**config.mk**
```make
export PLATFORM = asap7
export DESIGN_NAME = dct_mac_seq
export DESIGN_NICKNAME = d
export VERILOG_FILES = /design/src/rtl/dct_mac_seq.sv
export SDC_FILE = /design/constraint.sdc
export NUM_CORES = 1
export LEC_CHECK = 0
export BUFFER_PORTS_ARGS = -buffer_cell BUFx4_ASAP7_75t_R
export CELL_PAD_IN_SITES_DETAIL_PLACEMENT = 1
export CELL_PAD_IN_SITES_GLOBAL_PLACEMENT = 2
export CORE_ASPECT_RATIO = 1.4
export CORE_MARGIN = 0.75
export CORE_UTILIZATION = 30
export CORNER = WC
export DETAILED_ROUTE_END_ITERATION = 8
export PLACE_DENSITY_LB_ADDON = 0.25
export SYNTH_ARGS = -nofsm -noshare
export SYNTH_HDL_FRONTEND = slang
export SYNTH_SLANG_ARGS = --single-unit
```
**constraint.sdc**
```tcl
# times in ps, capacitances in fF
create_clock -name clk -period 300 [get_ports clk]
set_input_delay 60 -clock clk [delete_from_list [all_inputs] [get_ports clk]]
set_output_delay 60 -clock clk [all_outputs]
set_load 3 [all_outputs]
```
**src/rtl/dct_mac_seq.sv**
```systemverilog
// dct_mac_seq: sequences a TAPS-step multiply-accumulate unit and captures its result.
// Optional feature: define DCT_MAC_SEQ_PERF_EN to add the perf_jobs result-handshake counter.
//
// state | meaning
// IDLE  | waiting for a job, start_ready follows ena
// ISSUE | one MAC per enabled cycle, coef_idx 0..TAPS-1
// DRAIN | down-counting MAC_LAT cycles until acc_in is valid
// HOLD  | res_data presented until the consumer takes it
module dct_mac_seq #(
  parameter int TAPS    = 8,
  parameter int MAC_LAT = 2,
  parameter int RES_W   = 12
) (
  input  logic                    clk,
  input  logic                    rst_n,
  input  logic                    ena,
  input  logic                    start_valid,
  output logic                    start_ready,
  output logic                    mac_clr,
  output logic                    mac_ena,
  output logic [$clog2(TAPS)-1:0] coef_idx,
  input  logic [RES_W-1:0]        acc_in,
  output logic                    res_valid,
  input  logic                    res_ready,
  output logic [RES_W-1:0]        res_data,
  output logic                    busy
`ifdef DCT_MAC_SEQ_PERF_EN
  ,
  output logic [15:0]             perf_jobs
`endif
);

  typedef enum logic [1:0] {IDLE, ISSUE, DRAIN, HOLD} state_t;

  localparam int              CW         = $clog2(TAPS);
  localparam logic [CW-1:0]   LAST_TAP   = CW'(TAPS - 1);
  localparam logic [2:0]      DRAIN_LOAD = 3'(MAC_LAT - 1);

  state_t     state;
  logic [2:0] drain_cnt;
  logic       res_hs;

  // MAC strobes are gated by ena so a stalled tap is simply reissued later.
  assign start_ready = (state == IDLE) & ena;
  assign mac_ena     = (state == ISSUE) & ena;
  assign mac_clr     = mac_ena & (coef_idx == '0);
  assign res_valid   = (state == HOLD);
  assign busy        = (state != IDLE);
  assign res_hs      = res_valid & res_ready & ena;

  always_ff @(posedge clk or negedge rst_n) begin
    if (!rst_n) begin
      state     <= IDLE;
      coef_idx  <= '0;
      drain_cnt <= '0;
      res_data  <= '0;
    end else if (ena) begin
      unique case (state)
        IDLE: begin
          if (start_valid) begin
            coef_idx <= '0;
            state    <= ISSUE;
          end
        end
        ISSUE: begin
          if (coef_idx == LAST_TAP) begin
            coef_idx  <= '0;
            drain_cnt <= DRAIN_LOAD;
            state     <= DRAIN;
          end else begin
            coef_idx <= coef_idx + 1'b1;
          end
        end
        DRAIN: begin
          if (drain_cnt == '0) begin
            res_data <= acc_in;
            state    <= HOLD;
          end else begin
            drain_cnt <= drain_cnt - 1'b1;
          end
        end
        HOLD: begin
          if (res_hs) state <= IDLE;
        end
        default: state <= IDLE;
      endcase
    end
  end

`ifdef DCT_MAC_SEQ_PERF_EN
  always_ff @(posedge clk or negedge rst_n) begin
    if (!rst_n) begin
      perf_jobs <= '0;
    end else if (res_hs && (perf_jobs != 16'hFFFF)) begin
      perf_jobs <= perf_jobs + 16'd1;
    end
  end
`endif

endmodule

```
Yosys cells after proc, flatten, opt, wreduce, memory -nomap -nowiden
Cells that the tools add are included.

word-level totals
  register bits = 20
  input port bits = 17
  output and inout port bits = 20
  logic and storage cells = 41

cells by class
  add/subtract/negate cells = 2
  equality and inequality tests = 9
  multiplexer cells = 11
  bitwise logic cells = 5
  reduce and logical (&&, ||, !) cells = 10

operators with widths
  kind                                                   number
  two-way mux 3 bit                                      4
  one-hot mux 3 bit (2 select lines)                     2
  two-way mux 2 bit                                      4
  one-hot mux 2 bit (4 select lines)                     1
  zero test 3 bit                                        2
  inequality test 2 bit, second input constant           3
  AND reduction 3 bit                                    2
  nonzero test 2 bit                                     3
  AND 1 bit                                              5
  AND reduction 5 bit                                    1
  == test 2 bit, second input constant                   2
  inequality test 2 x 1 -> 1 bit, second input constant  2
  AND reduction 4 bit                                    1
  adder 3 x 1 -> 3 bit, second input constant            1
  == test 3 bit, second input constant                   1
  subtractor 3 x 1 -> 3 bit, second input constant       1
  == test 2 x 1 -> 1 bit, second input constant          1
  zero test 2 bit                                        1

Depth between registers and ports, before layout
  depth in word-level cells = 5
  mapped depth = 7
  depth with buffers taken out = 4

Worst setup path before layout
No wires, ideal clock.

  kind = reg-to-reg
  start point = reg state[1]
  end point = reg res_data[0]
  library setup time = 33.9 ps
  arrival time = 307.6 ps
  data required time = 266.1 ps
  setup slack = -41.4 ps
  stages on the path, launching flop included = 6
  path buffers = 2
  clock period less this slack = 341.4 ps
  path through = DFFASRHQNx1 > INVx1 > AND3x1 > BUFx6f > BUFx4f > AO21x2

on the way
  longest elaborated chain between the ends = 2

ends and longest elaborated chain
  item                           RTL line  source
  start, declared                39        state_t state;
  start signal, assigned         53        state <= IDLE;
  start signal, assigned         62        state <= ISSUE;
  start signal, assigned         69        state <= DRAIN;
  == test 2 bit                  58        unique case (state)
  AND reduction 3 bit (no line)  -
  end signal, assigned           76        res_data <= acc_in;
  end, declared                  25        output logic [RES_W-1:0] res_data,

Every way passes these cells.
A chain may end at the register's enable or synchronous reset.

Final worst setup path
  start point = reg state[0]
  end point = out mac_clr

on the way
  longest elaborated chain between the ends = 3

ends and longest elaborated chain
  item                    RTL line  source
  == test 2 x 1 -> 1 bit  45        assign mac_ena = (state == ISSUE) & ena;
  AND 1 bit               45
  AND 1 bit               46        assign mac_clr = mac_ena & (coef_idx == '0);
  end, declared           19        output logic mac_clr,

Every way passes these cells.

==> reports/metrics.yaml <==
yosys_warnings: 1
post_synth_instance_area_um2: 16.1
max-clock-path-buffers: 2
design.die.area_um2: 78.2
drv.max_cap_violation_count: 0
worstSetupEndpointType: "primary output"
synth_area_per_cell_um2: 0.138
cell_with_the_biggest_individual_delay_on_the_critical_path: "DFFASRHQNx1_ASAP7_75t_R"
clock-root-buffer: "BUFx2_ASAP7_75t_R"
dp_worst_setup_slack_ps: -28.3
post_layout_nonfiller_instances: 287
initial_utilization_pct: 31.2
rsz0062_at_grt: "yes"
port_buffers: 36
post-dp-hpwl_um: 290
final_net_count: 244
crit_arrival_ps: 313
gpl.final_weighted_congestion: 0.505
grt_pass1_vias: 1476
routed_wire_length_per_instance_um: 1.48
die-height_um: 10.2
post_drt_via_cell_ratio: 5.03
cts-htree-levels: 1
cts.sinks: 20
ant_nets: 0
worstPathRequired_ps: 240
numCtsBuffers: 3
holdCritPathClass: "in2async"
route.vias.total: 1444
drt-pass1-iter-count: 2
cp_cell_sequence: "BUFx3 > NOR2x2 > AND4x2 > BUFx6f"
die_w_um: 7.69
core_area_um2: 51.5
ir_drop_mv: 3.22
worst_path_largest_cell_delay_ps: 104
wire_length_of_the_first_global_routing_pass_um: 678
grt.total_usage_pct: 6.93
power_leakage_nw: 357
worst_slew_pin_tran_ps: 79.2
final_layout_size_suffix_gt1_share_pct: 54.7
timing.final.ws_setup_ps: -72.9
timing_hold_violations_final: 0
setup.worst_path.start: "state[0]"
timing.final.setup_violations: 28
worst_setup_hold_path_clk_slew_ps: 50
antennaDiodeCount: 0
synth_sequential_area_ratio_pct: 47.1
worst_setup_path_start_kind: "register"
area.growth.synth_to_final_pct: 76.8
drc_violation_count_after_routing: 0
path_class: "reg2out"
grt_start_max_net_pins: 21
slew-limit-headroom_pct: 75.3
synth_seq_cells: 20
synth_cell_type_count: 25
crit-reg2reg-launch: "state[0]"
timing.critical_path.fanout_max: 2
status: "complete, but fails checks"
timing_max_transition_violations_final: 0
ioPinCount: 37
timing.final.crit_share_pct: 124
post_synth_inst_count: 117
drt_iter0_drc: 21
num_rows: 31
power.density_cell_area_nw_per_um2: 18000
dp.cells: 250
f_max_mhz: 2680
violations: "negative setup slack"
cts_tree: "done"
routed_wirelength_um: 424
period_needed_ps: 373
worst_skew_pair.late_latency_ps: 67
grt.overflow.total: 0
clock-skew-final_ps: 5.63
cells by family after synthesis:
family | share of synthesized area (%)
DFF | 47.1
buffers and inverters | 11.8
other | 0.272
and+or+nand+nor | 21.6
AOI/OAI and AO/OA | 19.2
stage by stage:
stage	hold WS, ps	power (mW)	cell area (µm²)	util, %	TNS [ps]
floorplan	31.8	0.300	17.4	-	-271
global placement	79.2	0.375	23.5	45.6	-201
detailed placement	80.3	0.379	23.5	45.6	-292
CTS	15.9	0.477	26.9	52.2	-1158
global route	11.9	0.532	28.5	55.2	-1579
finish	15.7	0.511	28.5	55.2	-1222
critical path, delay by kind of cell, from the launching register on:
family	cells	cell delay, ps
flops	1	104
simple gates	2	71
buf+inv	2	70
per-layer routing:
metal	wire (µm)	global-route usage (%)	up-vias	share of wire (%)
M5	16	2.68	0	3.8
M3	221	15.2	57	52
M1	-	-	576	-
M2	162	13.8	789	38
M4	23	1.89	22	5.4
M6	0	0	0	0
M7	0	0	-	0
cell type report:
type                       count  area, µm²
fill                         386       23.1
sequential                    20       7.58
multi-input combinational     67       7.17
inverter                      22       1.11
tie                           20      0.875
clock buffer                   3      0.219
tap                           62       1.81
timing repair buffer          93       9.70
cells in the mapped netlist:
cell type	instances	area share, %
BUFx4f_ASAP7_75t_R	2	1.4
AO22x1_ASAP7_75t_R	1	0.82
AO21x1_ASAP7_75t_R	11	6.0
OR4x1_ASAP7_75t_R	2	1.3
BUFx12f_ASAP7_75t_R	1	1.6
AND4x1_ASAP7_75t_R	4	2.5
OR3x1_ASAP7_75t_R	3	1.6
AOI21x1_ASAP7_75t_R	2	1.4
AND3x1_ASAP7_75t_R	6	3.3
AO221x1_ASAP7_75t_R	1	0.91
INVx1_ASAP7_75t_R	22	6.0
OA211x2_ASAP7_75t_R	1	0.72
AOI22x1_ASAP7_75t_R	1	0.91
OA31x2_ASAP7_75t_R	1	1.4
NOR3x1_ASAP7_75t_R	1	1.0
AND2x2_ASAP7_75t_R	3	1.6
OA21x2_ASAP7_75t_R	3	1.9
DFFASRHQNx1_ASAP7_75t_R	20	47
BUFx2_ASAP7_75t_R	2	0.91
BUFx6f_ASAP7_75t_R	2	1.8
TIEHIx1_ASAP7_75t_R	1	0.27
AO32x1_ASAP7_75t_R	1	0.72
AO21x2_ASAP7_75t_R	7	4.4
NAND2x1_ASAP7_75t_R	2	1.1
NOR2x1_ASAP7_75t_R	17	9.2
flip-flops by register name, indices dropped and copies added, names as in the netlist:
register	flops
coef_idx	3
drain_cnt	3
res_data	12
state	2
worst paths after layout:
path,end,slack [ps],cells after the start
setup / recovery,mac_clr,-73,4
hold reg to reg,res_data[5],110,2
hold / removal,res_data[4],16,2
setup reg to reg,coef_idx[2],-53,6
max in group asynchronous,res_data[8],253,2
min in group clk,res_data[5],26,2
where the power goes:
part	leakage [nW]	switching [mW]	internal, mW
Sequential	46.6	0.0183	0.102
Combinational	307	0.153	0.212
Clock	2.83	0.0178	0.00812
Total	357	0.189	0.322
what timing repair did:
item / 4_1_cts / 5_1_grt
hold endpoints to repair: 20 / 0
setup buffers: 17 / 16
resized for setup: 61 / 20
pin swaps: 15 / 4
hold buffers: 1 / 0
endpoints found under the setup margin: 27 / 40
cloned: 1 / 0
cell usage in the layout, fill, tap and decap left out, drive strengths merged:
master / netlist / final
OA211: 1 / 1
AO32: 1 / 1
AO21: 18 / 18
OA21: 3 / 3
NOR2: 17 / 17
DFFASRHQN: 20 / 20
OA31: 1 / 1
AND3: 6 / 6
AOI21: 2 / 2
OR3: 3 / 3
AO221: 1 / 1
BUF: 7 / 96
OR4: 2 / 2
TIEHI: 1 / 20
NAND2: 2 / 2
AOI22: 1 / 1
AND2: 3 / 3
AND4: 4 / 4
NOR3: 1 / 1
AO22: 1 / 1
INV: 22 / 22
Power figures use the tool's default switching activity.
